File: src/rtl/alu16_pkg.sv
// Shared encodings for the 16-bit two-pass ALU sequencer.
package alu16_pkg;

  typedef enum logic [1:0] {
    OP_ADD16 = 2'b00,
    OP_ADDSP = 2'b01,
    OP_INC16 = 2'b10,
    OP_DEC16 = 2'b11
  } op_t;

  typedef enum logic [2:0] {
    S_IDLE    = 3'd0,
    S_LO_REQ  = 3'd1,
    S_LO_WAIT = 3'd2,
    S_HI_REQ  = 3'd3,
    S_HI_WAIT = 3'd4,
    S_DONE    = 3'd5
  } state_t;

  localparam int FW_Z = 3;
  localparam int FW_N = 2;
  localparam int FW_H = 1;
  localparam int FW_C = 0;

endpackage

File: src/rtl/alu16_flag_gen.sv
// Combinational flag values and write enables for a completed 16-bit op.
module alu16_flag_gen
  import alu16_pkg::*;
(
  input  logic [1:0] op,
  input  logic       lo_hout,
  input  logic       lo_cout,
  input  logic       hi_hout,
  input  logic       hi_cout,
  output logic       flag_z,
  output logic       flag_n,
  output logic       flag_h,
  output logic       flag_c,
  output logic [3:0] flag_we
);

  always_comb begin
    flag_z  = 1'b0;
    flag_n  = 1'b0;
    flag_h  = 1'b0;
    flag_c  = 1'b0;
    flag_we = 4'b0000;
    case (op_t'(op))
      OP_ADD16: begin
        // Z is left untouched by 16-bit register adds; H/C come from bits 11/15.
        flag_h        = hi_hout;
        flag_c        = hi_cout;
        flag_we[FW_N] = 1'b1;
        flag_we[FW_H] = 1'b1;
        flag_we[FW_C] = 1'b1;
      end
      OP_ADDSP: begin
        // SP-relative adds report carries from the low byte (bits 3/7).
        flag_h        = lo_hout;
        flag_c        = lo_cout;
        flag_we[FW_Z] = 1'b1;
        flag_we[FW_N] = 1'b1;
        flag_we[FW_H] = 1'b1;
        flag_we[FW_C] = 1'b1;
      end
      default: ;
    endcase
  end

endmodule

File: src/rtl/alu16_sequencer.sv
// Sequences 16-bit ADD/ADDSP/INC/DEC through an 8-bit ALU as a low pass then a
// carry-chained high pass, then presents the result and flag update for one cycle.
module alu16_sequencer
  import alu16_pkg::*;
#(
  parameter int ALU_LAT = 1
) (
  input  logic        CLK,
  input  logic        nRESET,
  input  logic        start,
  input  logic [1:0]  op,
  input  logic [15:0] opa,
  input  logic [15:0] opb,
  input  logic        flush,
  output logic        busy,
  output logic        done,
  output logic [15:0] res,
  output logic        flag_z,
  output logic        flag_n,
  output logic        flag_h,
  output logic        flag_c,
  output logic [3:0]  flag_we,
  output logic        alu_req,
  output logic [7:0]  alu_a,
  output logic [7:0]  alu_b,
  output logic        alu_cin,
  input  logic [7:0]  alu_res,
  input  logic        alu_cout,
  input  logic        alu_hout
);

  localparam bit         HAS_WAIT  = (ALU_LAT > 0);
  localparam logic [1:0] WAIT_LOAD = HAS_WAIT ? 2'(ALU_LAT - 1) : 2'd0;

  state_t      state_q, state_d;
  logic [1:0]  cnt_q, cnt_d;
  logic        lo_cap, hi_cap;

  logic [1:0]  op_q;
  logic [15:0] opa_q, opb_q;
  logic [7:0]  lo_res_q;
  logic        lo_cout_q, lo_hout_q;

  logic [15:0] res_q;
  logic        z_q, n_q, h_q, c_q;
  logic [3:0]  we_q;

  logic        gen_z, gen_n, gen_h, gen_c;
  logic [3:0]  gen_we;
  logic [7:0]  lo_b, hi_b;

  always_ff @(posedge CLK or negedge nRESET) begin
    if (!nRESET) begin
      state_q <= S_IDLE;
      cnt_q   <= 2'd0;
    end else begin
      state_q <= state_d;
      cnt_q   <= cnt_d;
    end
  end

  // The wait states count down from ALU_LAT-1; the terminal count is the capture cycle.
  always_comb begin
    state_d = state_q;
    cnt_d   = cnt_q;
    lo_cap  = 1'b0;
    hi_cap  = 1'b0;
    case (state_q)
      S_IDLE: if (start) state_d = S_LO_REQ;
      S_LO_REQ: begin
        if (HAS_WAIT) begin
          state_d = S_LO_WAIT;
          cnt_d   = WAIT_LOAD;
        end else begin
          lo_cap  = 1'b1;
          state_d = S_HI_REQ;
        end
      end
      S_LO_WAIT: begin
        if (cnt_q == 2'd0) begin
          lo_cap  = 1'b1;
          state_d = S_HI_REQ;
        end else begin
          cnt_d = cnt_q - 2'd1;
        end
      end
      S_HI_REQ: begin
        if (HAS_WAIT) begin
          state_d = S_HI_WAIT;
          cnt_d   = WAIT_LOAD;
        end else begin
          hi_cap  = 1'b1;
          state_d = S_DONE;
        end
      end
      S_HI_WAIT: begin
        if (cnt_q == 2'd0) begin
          hi_cap  = 1'b1;
          state_d = S_DONE;
        end else begin
          cnt_d = cnt_q - 2'd1;
        end
      end
      S_DONE:  state_d = S_IDLE;
      default: state_d = S_IDLE;
    endcase
    if (flush && (state_q != S_IDLE)) begin
      state_d = S_IDLE;
      lo_cap  = 1'b0;
      hi_cap  = 1'b0;
    end
  end

  always_comb begin
    lo_b = opb_q[7:0];
    hi_b = opb_q[15:8];
    case (op_t'(op_q))
      OP_ADD16: begin
        lo_b = opb_q[7:0];
        hi_b = opb_q[15:8];
      end
      OP_ADDSP: begin
        lo_b = opb_q[7:0];
        hi_b = {8{opb_q[7]}};
      end
      OP_INC16: begin
        lo_b = 8'h01;
        hi_b = 8'h00;
      end
      OP_DEC16: begin
        lo_b = 8'hFF;
        hi_b = 8'hFF;
      end
      default: ;
    endcase
  end

  always_comb begin
    alu_req = 1'b0;
    alu_a   = 8'h00;
    alu_b   = 8'h00;
    alu_cin = 1'b0;
    case (state_q)
      S_LO_REQ, S_LO_WAIT: begin
        alu_req = (state_q == S_LO_REQ);
        alu_a   = opa_q[7:0];
        alu_b   = lo_b;
      end
      S_HI_REQ, S_HI_WAIT: begin
        alu_req = (state_q == S_HI_REQ);
        alu_a   = opa_q[15:8];
        alu_b   = hi_b;
        alu_cin = lo_cout_q;
      end
      default: ;
    endcase
  end

  always_ff @(posedge CLK or negedge nRESET) begin
    if (!nRESET) begin
      op_q      <= 2'b00;
      opa_q     <= 16'h0000;
      opb_q     <= 16'h0000;
      lo_res_q  <= 8'h00;
      lo_cout_q <= 1'b0;
      lo_hout_q <= 1'b0;
    end else begin
      if ((state_q == S_IDLE) && start) begin
        op_q  <= op;
        opa_q <= opa;
        opb_q <= opb;
      end
      if (lo_cap) begin
        lo_res_q  <= alu_res;
        lo_cout_q <= alu_cout;
        lo_hout_q <= alu_hout;
      end
    end
  end

  alu16_flag_gen u_flag_gen (
    .op      (op_q),
    .lo_hout (lo_hout_q),
    .lo_cout (lo_cout_q),
    .hi_hout (alu_hout),
    .hi_cout (alu_cout),
    .flag_z  (gen_z),
    .flag_n  (gen_n),
    .flag_h  (gen_h),
    .flag_c  (gen_c),
    .flag_we (gen_we)
  );

  // The high byte is folded straight into res on the capture edge so res is valid in DONE.
  always_ff @(posedge CLK or negedge nRESET) begin
    if (!nRESET) begin
      res_q <= 16'h0000;
      z_q   <= 1'b0;
      n_q   <= 1'b0;
      h_q   <= 1'b0;
      c_q   <= 1'b0;
      we_q  <= 4'b0000;
    end else if (hi_cap) begin
      res_q <= {alu_res, lo_res_q};
      z_q   <= gen_z;
      n_q   <= gen_n;
      h_q   <= gen_h;
      c_q   <= gen_c;
      we_q  <= gen_we;
    end
  end

  assign busy    = (state_q != S_IDLE);
  assign done    = (state_q == S_DONE);
  assign res     = res_q;
  assign flag_z  = z_q;
  assign flag_n  = n_q;
  assign flag_h  = h_q;
  assign flag_c  = c_q;
  assign flag_we = (state_q == S_DONE) ? we_q : 4'b0000;

endmodule

File: config.mk
export PLATFORM = asap7
export DESIGN_NAME = alu16_sequencer
export DESIGN_NICKNAME = d
export VERILOG_FILES = /design/src/rtl/alu16_pkg.sv /design/src/rtl/alu16_flag_gen.sv /design/src/rtl/alu16_sequencer.sv
export SDC_FILE = /design/constraint.sdc
export NUM_CORES = 1
export LEC_CHECK = 0
export BUFFER_PORTS_ARGS = -buffer_cell BUFx4_ASAP7_75t_R
export CAP_MARGIN = 20
export CELL_PAD_IN_SITES_DETAIL_PLACEMENT = 1
export CELL_PAD_IN_SITES_GLOBAL_PLACEMENT = 1
export CORE_ASPECT_RATIO = 0.6
export CORE_UTILIZATION = 40
export CORNER = WC
export DETAILED_ROUTE_END_ITERATION = 10
export HOLD_SLACK_MARGIN = 6.0
export PLACE_DENSITY_LB_ADDON = 0.1
export SYNTH_ARGS = -nofsm -noshare
export SYNTH_HDL_FRONTEND = slang
export SYNTH_HIERARCHICAL = 1
export SYNTH_MINIMUM_KEEP_SIZE = 0
export SYNTH_SLANG_ARGS = --single-unit
export TNS_END_PERCENT = 100
File: constraint.sdc
# times in ps, capacitances in fF
create_clock -name CLK -period 373 [get_ports CLK]
set_clock_uncertainty 15 [all_clocks]
set_input_delay 55.95 -clock CLK [delete_from_list [all_inputs] [get_ports CLK]]
set_output_delay 55.95 -clock CLK [all_outputs]
set_load 2 [all_outputs]
==> results of run 1 <==
## state kept, by name (all words and copies together) (netlist names)
register   count
opa_q         16
opb_q         16
res           16
lo_res_q       8
we_q           4
state_q        3
cnt_q          2
op_q           2
flag_c         1
flag_h         1
flag_n         1
flag_z         1
lo_cout_q      1
lo_hout_q      1
## power groups by stage
stage / clock, mW / sequential, mW / combinational [mW]
global route: 0.123 / 0.372 / 0.742
finish: 0.116 / 0.367 / 0.714
global placement: 0 / 0.357 / 0.527
CTS: 0.117 / 0.352 / 0.649
floorplan: 0 / 0.346 / 0.374
detailed placement: 0 / 0.357 / 0.533
## worst max-delay path by stage
stage                                 from  endpoint  slack, ps  cells past startpoint
floorplan           state_q[0]$_DFFE_PN0P_  alu_b[7]        -13                      4
finish              state_q[0]$_DFFE_PN0P_  alu_b[7]       -145                      6
global route        state_q[0]$_DFFE_PN0P_  alu_b[7]       -156                      7
CTS                 state_q[1]$_DFFE_PN0P_  alu_b[7]       -144                      5
global placement    state_q[0]$_DFFE_PN0P_  alu_b[2]        -44                      4
detailed placement  state_q[1]$_DFFE_PN0P_  alu_b[7]        -49                      6
## layout by cell type (no fill, tap or decap), types with 11 or more instances in the layout
master       instances
AO21x1              48
NOR2x1              11
NAND2x2             11
BUFx3               14
TIEHIx1             73
BUFx6f              53
NOR2x2              32
NAND2x1             13
INVx1               31
OA21x2              16
BUFx2               88
BUFx4               76
AND2x2              18
DFFASRHQNx1         73
## routing by layer
metal / routed length [microns] / share of wire
M2: 604 / 0.40
M3: 707 / 0.47
M4: 145 / 0.096
M5: 53 / 0.035
M6: 0 / 0
M7: 0 / 0
## timing repair
action                                 CTS  global route
gates resized for setup                100            66
endpoints found under the hold margin   88            19
setup buffers                           14            13
gates cloned                            11             5
hold buffers                            49            18
setup endpoints to repair               92            94
pin swaps                               29            19
## critical path, delay by kind of cell (launching register included)
kind / cells / cell delay [ps]
AND/OR/NAND/NOR: 2 / 94
buffers and inverters: 3 / 106
XOR/XNOR: 1 / 49
flip-flops: 1 / 105
## area by class of cell
| type | count | area [sq um] |
|---|---|---|
| timing repair buffer | 230 | 24.0 |
| tie | 75 | 3.28 |
| multi-input combinational | 216 | 24.3 |
| tap | 64 | 1.87 |
| sequential | 73 | 27.7 |
| clock buffer | 9 | 0.919 |
| inverter | 36 | 1.68 |
| fill | 951 | 43.4 |
| clock inverter | 7 | 0.671 |
## logic make-up after synthesis
logic type,after synthesis,share of synthesized area
simple gates,108,0.190
compound gates,104,0.204
flops,73,0.521
buf+inv,60,0.0769
xor+xnor,2,0.00604
other cells,2,0.00165
==> load_flow_metrics.sql, run 1 <==
INSERT INTO impl_metrics (metric_group, metric, value, unit) VALUES
('run_status', 'outcome', 'finished, violations left', ''),
('run_status', 'failing_checks', 'negative setup slack', ''),
('hold_path', 'hold-path-cell-count', '3', ''),
('cells_and_area', 'drive_gt1_frac', '0.553', ''),
('critical_path', 'critPathMaxFanout', '3', ''),
('floorplanning', 'die_x', '16.9', 'microns'),
('routing', 'route.detailed.drc', '0', ''),
('clocking', 'cts_htree_levels', '3', ''),
('floorplanning', 'core', '128', 'sq um'),
('cells_and_area', 'syn2layout_area_growth', '59.0', '%'),
('floorplanning', 'design.portCount', '92', ''),
('sta', 'clock.fmax', '1930', 'MHz'),
('clocking', 'cts-root-to-sink-buffers', '2', ''),
('power', 'seq_power_share', '0.307', ''),
('yosys', 'synth_area_leader', 'DFFASRHQNx1', ''),
('floorplanning', 'num_rows', '32', ''),
('yosys', 'most_numerous_cell_types_in_the_synthesized_netlist', 'DFFASRHQNx1, AO21x1, NOR2x1', ''),
('place', 'place.gp.congestion', '0.567', ''),
('job', 'timing.max_cap.violations', '0', ''),
('cells_and_area', 'finalCoreUtilization', '0.660', ''),
('power', 'max-vdd-ir-drop', '4.72', 'mV'),
('global_routing', 'globalRouteOverflowTotal', '0', ''),
('yosys', 'synth_most_common_cell', 'DFFASRHQNx1', ''),
('yosys', 'ys.warnings.count', '33', ''),
('clocking', 'numCtsBuffers', '9', ''),
('cells_and_area', 'fin_nets', '689', ''),
('critical_path', 'worstPathArrival', '447', 'ps'),
('sta', 'post-route-min-period', '518', 'ps'),
('critical_path', 'crit_path_top_delay_cell', 'DFFASRHQNx1', ''),
('hold_path', 'hp-start', 'opa[7]', ''),
('critical_path', 'timing.reg2reg.setup_slack', '-77', 'ps'),
('critical_path', 'crit_path_largest_cell_delay', '105', 'ps'),
('sta', 'fin_crit_sh', '1.39', ''),
('global_routing', 'grt_util_m3', '0.162', ''),
('global_routing', 'globalRoute.busiestLayer', 'M2', ''),
('yosys', 'ys_seq_area_frac', '0.521', ''),
('yosys', 'netlist_area', '53.1', 'sq um'),
('yosys', 'synthTopCellsByArea', 'DFFASRHQNx1, AO21x1, NOR2x1, AND2x2, NAND2x1', ''),
('cells_and_area', 'final_design_area_no_fill', '84.4', 'sq um'),
('hold_path', 'class_of_the_tightest_hold_or_removal_check', 'input pin to flop', ''),
('power', 'p_per_area', '14200', 'nW/um^2'),
('global_routing', 'grt_util_m2', '0.223', ''),
('routing', 'avg_wl_per_cell', '2.13', 'microns'),
('sta', 'number_of_failing_setup_endpoints_in_the_final_timing_report', '93', ''),
('sta', 'tightest_slew', '228', 'ps'),
('global_routing', 'first_global_vias', '4111', ''),
('critical_path', 'cp_cell_sequence', 'BUFx2, XOR2x2, BUFx3, AND4x1, OR4x1, BUFx6f', ''),
('power', 'cell_internal_pwr', '0.745', 'mW'),
('sta', 'fin_ws', '-145', 'ps'),
('place', 'placedInstanceArea', '68.7', 'sq um'),
('critical_path', 'critical_path_start_end_classification', 'flop to primary output', ''),
('power', 'static-leakage-power', '1090', 'nW'),
('sta', 'hold-worst-slack', '11.7', 'ps'),
('yosys', 'netlist_instances', '349', ''),
('yosys', 'syn-mean-instance-area', '0.152', 'sq um'),
('yosys', 'count_of_unique_library_cells_instantiated_by_yosys', '31', ''),
('global_routing', 'grt_overall_usage', '0.0914', ''),
('power', 'power.clock.fraction', '0.097', ''),
('place', 'placed_cells', '590', ''),
('sta', 'relSlewSlack', '0.288', ''),
('clocking', 'cts_tree', 'done', ''),
('sta', 'finalHoldViolCount', '0', ''),
('cells_and_area', 'num_antenna_cells', '0', ''),
('floorplanning', 'fp.dieArea', '184', 'sq um'),
('routing', 'drt_first_pass_iters', '3', ''),
('sta', 'fin_setup_tns', '-5627', 'ps'),
('clocking', 'worst_skew_pair_later_pin_latency', '93', 'ps'),
('critical_path', 'crit-reg2reg-launch', 'state_q[2]$_DFFE_PN0P_', ''),
('hold_path', 'hold-path-endpoint', 'opa_q[7]$_DFFE_PN0P_', ''),
('global_routing', 'grt_pass1_wl', '2130', 'microns'),
('global_routing', 'm4_usage', '0.0375', '');
Power figures use the tool's default switching activity.
==> run 2: changes to the inputs <==
- SKIP_LAST_GASP: default -> 1
==> run 2 against run 1 <==
Compared with the run above: the run still ends with negative setup slack unresolved; clock power about the same; count of clock-buffer cells in the layout unchanged; via count decreased by 1.4%; cell count decreased by 0.70%.
==> load_flow_metrics.sql, run 2 (synthesis gave the netlist of run 1 again) <==
INSERT INTO impl_metrics (metric_group, metric, value, unit) VALUES
('run_status', 'outcome', 'finished, violations left', ''),
('run_status', 'failing_checks', 'negative setup slack', ''),
('global_routing', 'grt_max_degree', '34', ''),
('critical_path', 'cp_cell_sequence', 'BUFx3, BUFx6f, AND3x1, INVx1, AND4x1, OR4x1, BUFx6f', ''),
('routing', 'wirelength_m2', '600', 'microns'),
('critical_path', 'critical_path_start_end_classification', 'flop to primary output', ''),
('place', 'hpwlAfterDp', '847', 'microns'),
('cells_and_area', 'ff_latch_area', '27.7', 'sq um'),
('power', 'p_per_area', '14200', 'nW/um^2'),
('floorplanning', 'die_x', '16.9', 'microns'),
('power', 'max-vdd-ir-drop', '4.05', 'mV'),
('critical_path', 'worst-r2r-cell-count', '7', ''),
('floorplanning', 'num_rows', '32', ''),
('clocking', 'cts_htree_levels', '3', ''),
('cells_and_area', 'multiInputGateArea', '24.4', 'sq um'),
('routing', 'vias_per_cell', '6.27', ''),
('place', 'place.gp.congestion', '0.567', ''),
('sta', 'relSlewSlack', '0.293', ''),
('floorplanning', 'initial_utilization', '0.415', ''),
('routing', 'drt_first_pass_iters', '3', ''),
('hold_path', 'class_of_the_tightest_hold_or_removal_check', 'input pin to flop', ''),
('floorplanning', 'fp.dieArea', '184', 'sq um'),
('global_routing', 'first_global_vias', '4078', ''),
('global_routing', 'grt_pass1_wl', '2120', 'microns'),
('sta', 'clock.fmax', '1920', 'MHz'),
('place', 'port_buf_inserts', '91', ''),
('cells_and_area', 'mostFrequentLayoutCell', 'BUFx2', ''),
('cells_and_area', 'syn2layout_area_growth', '58.0', '%'),
('sta', 'tightest_slew', '226', 'ps'),
('global_routing', 'globalRouteOverflowTotal', '0', ''),
('sta', 'finalHoldViolCount', '0', ''),
('clocking', 'cts.clk_slew.worst_paths', '40', 'ps'),
('critical_path', 'regToRegEndpoint', 'we_q[3]$_DFFE_PN0P_', ''),
('cells_and_area', 'most_used_cells_in_the_layout_excluding_fill_and_tap_cells', 'BUFx2, BUFx4, DFFASRHQNx1, TIEHIx1, BUFx6f', ''),
('sta', 'number_of_failing_setup_endpoints_in_the_final_timing_report', '92', ''),
('critical_path', 'timing.reg2reg.setup_slack', '-54', 'ps'),
('routing', 'vias', '4423', ''),
('hold_path', 'hp-start', 'opb[12]', ''),
('routing', 'route.detailed.drc', '0', ''),
('critical_path', 'worstSetupEndpointType', 'primary output', ''),
('clocking', 'worst_skew_pair_later_pin_latency', '94', 'ps'),
('sta', 'fin_ws', '-148', 'ps'),
('floorplanning', 'core', '128', 'sq um'),
('sta', 'hold-worst-slack', '10.9', 'ps'),
('clocking', 'numCtsBuffers', '9', ''),
('floorplanning', 'die_h', '10.9', 'microns'),
('hold_path', 'hold-path-cell-count', '3', ''),
('routing', 'm4RoutedLength', '142', 'microns'),
('job', 'timing.max_cap.violations', '0', ''),
('critical_path', 'critPathMaxFanout', '4', ''),
('critical_path', 'timing.critical_path.from_type', 'flop', ''),
('power', 'static-leakage-power', '1080', 'nW'),
('routing', 'detail-route-antenna-nets', '0', ''),
('clocking', 'number_of_sinks_handled_by_clock_tree_synthesis', '73', ''),
('critical_path', 'required', '302', 'ps'),
('clocking', 'clk_root_buffer_cell', 'BUFx4', ''),
('routing', 'avg_wl_per_cell', '2.09', 'microns'),
('cells_and_area', 'number_of_fill_cells_in_the_layout', '960', ''),
('cells_and_area', 'fin_nets', '684', ''),
('critical_path', 'crit_path_top_delay_cell', 'DFFASRHQNx1', ''),
('routing', 'detailedRoute.firstIterationViolations', '57', ''),
('critical_path', 'cp_common_cell', 'BUFx6f', ''),
('sta', 'rsz0062_at_grt', 'yes', ''),
('cells_and_area', 'drive_gt1_frac', '0.543', ''),
('sta', 'fin_crit_sh', '1.40', ''),
('place', 'placedInstanceArea', '68.7', 'sq um'),
('clocking', 'cts_tree', 'done', ''),
('sta', 'max_slew_violations', '0', ''),
('routing', 'routed_wl', '1470', 'microns'),
('floorplanning', 'design.portCount', '92', ''),
('sta', 'fin_setup_tns', '-5484', 'ps'),
('cells_and_area', 'final_design_area_no_fill', '83.8', 'sq um'),
('critical_path', 'crit_path_largest_cell_delay', '94', 'ps'),
('routing', 'wl_m3', '674', 'microns'),
('critical_path', 'crit-reg2reg-launch', 'state_q[0]$_DFFE_PN0P_', ''),
('cells_and_area', 'finalCoreUtilization', '0.656', ''),
('cells_and_area', 'num_antenna_cells', '0', ''),
('global_routing', 'grt_overall_usage', '0.0908', ''),
('critical_path', 'path_delay_family', 'simple AND/OR/NAND/NOR gates', ''),
('critical_path', 'path_buf_inv', '4', ''),
('hold_path', 'hold-path-endpoint', 'opb_q[12]$_DFFE_PN0P_', ''),
('critical_path', 'worstPathArrival', '450', 'ps'),
('sta', 'post-route-min-period', '521', 'ps'),
('power', 'post-layout-total-power', '1.19', 'mW'),
('clocking', 'cts-root-to-sink-buffers', '2', '');
-- run 2: cell count changes in the layout (fill, tap and decap cells not counted), sizes merged --
cell  delta
BUF      -5
-- run 2: cell type report --
cell class / instances / area share
repair buffers: 225 / 0.278
well taps: 64 / 0.0223
multi-input cells: 216 / 0.291
inverters: 36 / 0.0198
flip-flops and latches: 73 / 0.330
clock buffers: 9 / 0.0110
clock inverters: 7 / 0.00800
tie cells: 75 / 0.0391
-- run 2: what timing repair did --
action | 4_1_cts | 5_1_grt
endpoints found under the hold margin | 88 | 19
setup buffers | 14 | 8
hold buffers | 49 | 18
resized for setup | 95 | 60
gates cloned | 11 | 5
pin swaps | 27 | 13
endpoints found under the setup margin | 92 | 94
-- run 2: worst max path at each step --
| stage | startpoint | end | slack (ps) | cells after the start |
|---|---|---|---|---|
| floorplan | state_q[0]$_DFFE_PN0P_ | alu_b[7] | -13 | 4 |
| global placement | state_q[0]$_DFFE_PN0P_ | alu_b[2] | -44 | 4 |
| detailed placement | state_q[1]$_DFFE_PN0P_ | alu_b[7] | -49 | 6 |
| CTS | state_q[1]$_DFFE_PN0P_ | alu_b[7] | -146 | 5 |
| global route | state_q[0]$_DFFE_PN0P_ | alu_b[7] | -161 | 7 |
| finish | state_q[0]$_DFFE_PN0P_ | alu_b[7] | -148 | 7 |
-- run 2: worst register-to-register path, stage delays in order (launching register included) --
cell and delay (ps):
DFFASRHQNx1 94, BUFx3 43, NAND2x2 21, BUFx3 30, OR4x2 96, BUFx6f 49
NAND2x2 17, OA21x2 35
-- run 2: per-stage QoR --
| stage | instances | setup slack, ps |
|---|---|---|
| global route | 705 | -161 |
| finish | 705 | -148 |
| global placement | 590 | -44.2 |
| CTS | 678 | -146 |
| floorplan | 422 | -13.0 |
| detailed placement | 590 | -48.7 |
-- run 2: routing by layer --
layer | share of wire | vias up | GRT usage
M7 | 0 | - | 0
M6 | 0 | 0 | 0
M5 | 0.036 | 0 | 0.0296
M4 | 0.097 | 63 | 0.0380
M3 | 0.46 | 286 | 0.160
M2 | 0.41 | 2438 | 0.223
M1 | - | 1636 | -
-- run 2: report_power, final --
group / switching [mW] / leakage [nW] / internal [mW] / total (mW)
Combinational: 0.294 / 874 / 0.410 / 0.705
Sequential: 0.0795 / 175 / 0.287 / 0.367
Clock: 0.0727 / 26.2 / 0.0429 / 0.116
Total: 0.446 / 1080 / 0.740 / 1.19
==> run 3: changes to the inputs <==
- RECOVER_POWER: default -> 50
==> run 3 against run 2 <==
Compared with the run above: the run still ends with negative setup slack unresolved; cell area down 0.14%; via count rose by 0.14%; maximum frequency is 0.10% lower; register-to-register slack about the same; utilization down 0.091 points; total power hardly changed; non-clock buffer count stayed put; largest cell class unchanged; count of clock-buffer cells in the layout is the same; critical path depth did not move; wire length grew 0.20%; sequential power is essentially flat; clock power hardly changed.
==> load_flow_metrics.sql, run 3 (synthesis gave the netlist of run 1 again) <==
INSERT INTO impl_metrics (metric_group, metric, value, unit) VALUES
('floorplanning', 'design.portCount', '92', ''),
('routing', 'detail-route-antenna-nets', '0', ''),
('sta', 'fin_ws', '-149', 'ps'),
('sta', 'finalHoldViolCount', '0', ''),
('clocking', 'cts_tree', 'done', ''),
('floorplanning', 'initial_utilization', '0.415', ''),
('clocking', 'cts-root-to-sink-buffers', '2', ''),
('clocking', 'clk_root_buffer_cell', 'BUFx4', ''),
('critical_path', 'worstPathArrival', '451', 'ps'),
('global_routing', 'first_global_vias', '4078', ''),
('critical_path', 'cp_common_cell', 'BUFx6f', ''),
('critical_path', 'critical_path_start_end_classification', 'flop to primary output', ''),
('place', 'placed_cells', '590', ''),
('cells_and_area', 'final_design_area_no_fill', '83.7', 'sq um'),
('routing', 'vias', '4429', ''),
('floorplanning', 'num_rows', '32', ''),
('power', 'static-leakage-power', '1070', 'nW'),
('sta', 'relSlewSlack', '0.293', ''),
('routing', 'routed_wl', '1470', 'microns'),
('critical_path', 'cp_cell_sequence', 'BUFx3, BUFx6f, AND3x1, INVx1, AND4x1, OR4x1, BUFx6f', ''),
('global_routing', 'grt_max_degree', '34', ''),
('clocking', 'cts.clk_slew.worst_paths', '40', 'ps'),
('place', 'placedInstanceArea', '68.7', 'sq um'),
('sta', 'fin_crit_sh', '1.40', ''),
('sta', 'post-route-min-period', '522', 'ps'),
('sta', 'tightest_slew', '226', 'ps'),
('clocking', 'numCtsBuffers', '9', ''),
('critical_path', 'crit_path_largest_cell_delay', '94', 'ps'),
('cells_and_area', 'finalCoreUtilization', '0.655', ''),
('routing', 'avg_wl_per_cell', '2.09', 'microns'),
('sta', 'clock.fmax', '1920', 'MHz'),
('global_routing', 'grt_pass1_wl', '2120', 'microns'),
('routing', 'drt_first_pass_iters', '3', ''),
('cells_and_area', 'syn2layout_area_growth', '57.7', '%'),
('routing', 'wl_m3', '674', 'microns'),
('sta', 'number_of_failing_setup_endpoints_in_the_final_timing_report', '92', ''),
('power', 'p_per_area', '14200', 'nW/um^2'),
('floorplanning', 'core', '128', 'sq um'),
('cells_and_area', 'num_antenna_cells', '0', ''),
('cells_and_area', 'most_used_cells_in_the_layout_excluding_fill_and_tap_cells', 'BUFx2, BUFx4, DFFASRHQNx1, TIEHIx1', ''),
('cells_and_area', 'final_cells', '705', ''),
('floorplanning', 'die_x', '16.9', 'microns'),
('routing', 'detailedRoute.firstIterationViolations', '58', ''),
('critical_path', 'timing.critical_path.from_type', 'flop', ''),
('cells_and_area', 'number_of_fill_cells_in_the_layout', '961', ''),
('run_status', 'outcome', 'finished, violations left', ''),
('floorplanning', 'die_h', '10.9', 'microns'),
('routing', 'route.detailed.drc', '0', ''),
('global_routing', 'globalRouteOverflowTotal', '0', ''),
('clocking', 'cts_htree_levels', '3', ''),
('routing', 'm4RoutedLength', '143', 'microns'),
('routing', 'vias_per_cell', '6.28', ''),
('clocking', 'worst_skew_pair_later_pin_latency', '94', 'ps'),
('critical_path', 'critPathMaxFanout', '4', ''),
('sta', 'rsz0062_at_grt', 'yes', ''),
('critical_path', 'worstSetupEndpointType', 'primary output', ''),
('run_status', 'failing_checks', 'negative setup slack', ''),
('place', 'port_buf_inserts', '91', ''),
('cells_and_area', 'fin_nets', '684', ''),
('critical_path', 'crit_path_top_delay_cell', 'DFFASRHQNx1', ''),
('cells_and_area', 'drive_gt1_frac', '0.543', ''),
('global_routing', 'grt_overall_usage', '0.0908', ''),
('power', 'max-vdd-ir-drop', '4.09', 'mV'),
('place', 'hpwlAfterDp', '847', 'microns'),
('sta', 'fin_setup_tns', '-5498', 'ps'),
('hold_path', 'class_of_the_tightest_hold_or_removal_check', 'input pin to flop', ''),
('floorplanning', 'fp.dieArea', '184', 'sq um'),
('job', 'timing.max_cap.violations', '0', ''),
('routing', 'wirelength_m2', '600', 'microns'),
('place', 'place.gp.congestion', '0.567', ''),
('clocking', 'number_of_sinks_handled_by_clock_tree_synthesis', '73', ''),
('cells_and_area', 'mostFrequentLayoutCell', 'BUFx2', ''),
('sta', 'max_slew_violations', '0', ''),
('critical_path', 'required', '302', 'ps');
==> run 3: cell count changes in the layout (fill, tap and decap cells not counted) <==
cell	change
BUFx6f	-1
BUFx5	-1
BUFx2	+2
==> run 3: area by class of cell <==
class	instances	area, sq um	area share
Multi-Input combinational cell	216	24.4	0.292
Clock buffer	9	0.919	0.0110
Timing Repair Buffer	225	23.2	0.277
Inverter	36	1.66	0.0199
Tap cell	64	1.87	0.0223
Sequential cell	73	27.7	0.331
Clock inverter	7	0.671	0.00801
Tie cell	75	3.28	0.0392
==> run 3: what timing repair did <==
action                     CTS  global route
hold buffers                49            18
pin swaps                   27            13
setup endpoints to repair   92            94
cloned                      11             5
hold endpoints to repair    88            19
gates resized for setup     95            60
setup buffers               14             8
==> run 3: critical path, delay by kind of cell (launching register included) <==
kind / cells / cell delay (ps)
buffers and inverters: 4 / 125
flip-flops: 1 / 93
AND/OR/NAND/NOR: 3 / 139
==> run 3: per-layer routing <==
metal  track usage  share of wire
M5          0.0296          0.037
M7               0              0
M3           0.160           0.46
M6               0              0
M4          0.0380          0.097
M2           0.223           0.41
==> run 3: through the flow <==
| stage | worst slack, ps | power [mW] | hold WS [ps] |
|---|---|---|---|
| 4_1_cts | -146 | 1.11 | 6.53 |
| 5_1_grt | -161 | 1.23 | 5.61 |
| 6_report | -149 | 1.19 | 10.3 |
| 3_5_place_dp | -48.7 | 0.890 | 71.3 |
| 3_3_place_gp | -44.2 | 0.883 | 70.8 |
| 2_1_floorplan | -13.0 | 0.720 | 12.7 |
==> run 3: final timing paths <==
| check | slack, ps | depth (start not counted) | to | from |
|---|---|---|---|---|
| max reg2reg | -54 | 7 | we_q[3]$_DFFE_PN0P_ | state_q[0]$_DFFE_PN0P_ |
| max | -149 | 7 | alu_b[7] | state_q[0]$_DFFE_PN0P_ |
| min reg2reg | 66 | 1 | res[7]$_DFFE_PN0P_ | lo_res_q[7]$_DFFE_PN0P_ |
| min in group asynchronous | 35 | 4 | opa_q[11]$_DFFE_PN0P_ | nRESET |
| min | 10 | 3 | opb_q[12]$_DFFE_PN0P_ | opb[12] |
| max in group asynchronous | 220 | 4 | res[11]$_DFFE_PN0P_ | nRESET |
==> run 3: power by group <==
part	total (mW)	switching (mW)	internal, mW
combinational	0.705	0.294	0.410
clock	0.116	0.0728	0.0429
sequential	0.367	0.0795	0.287
total	1.19	0.446	0.740
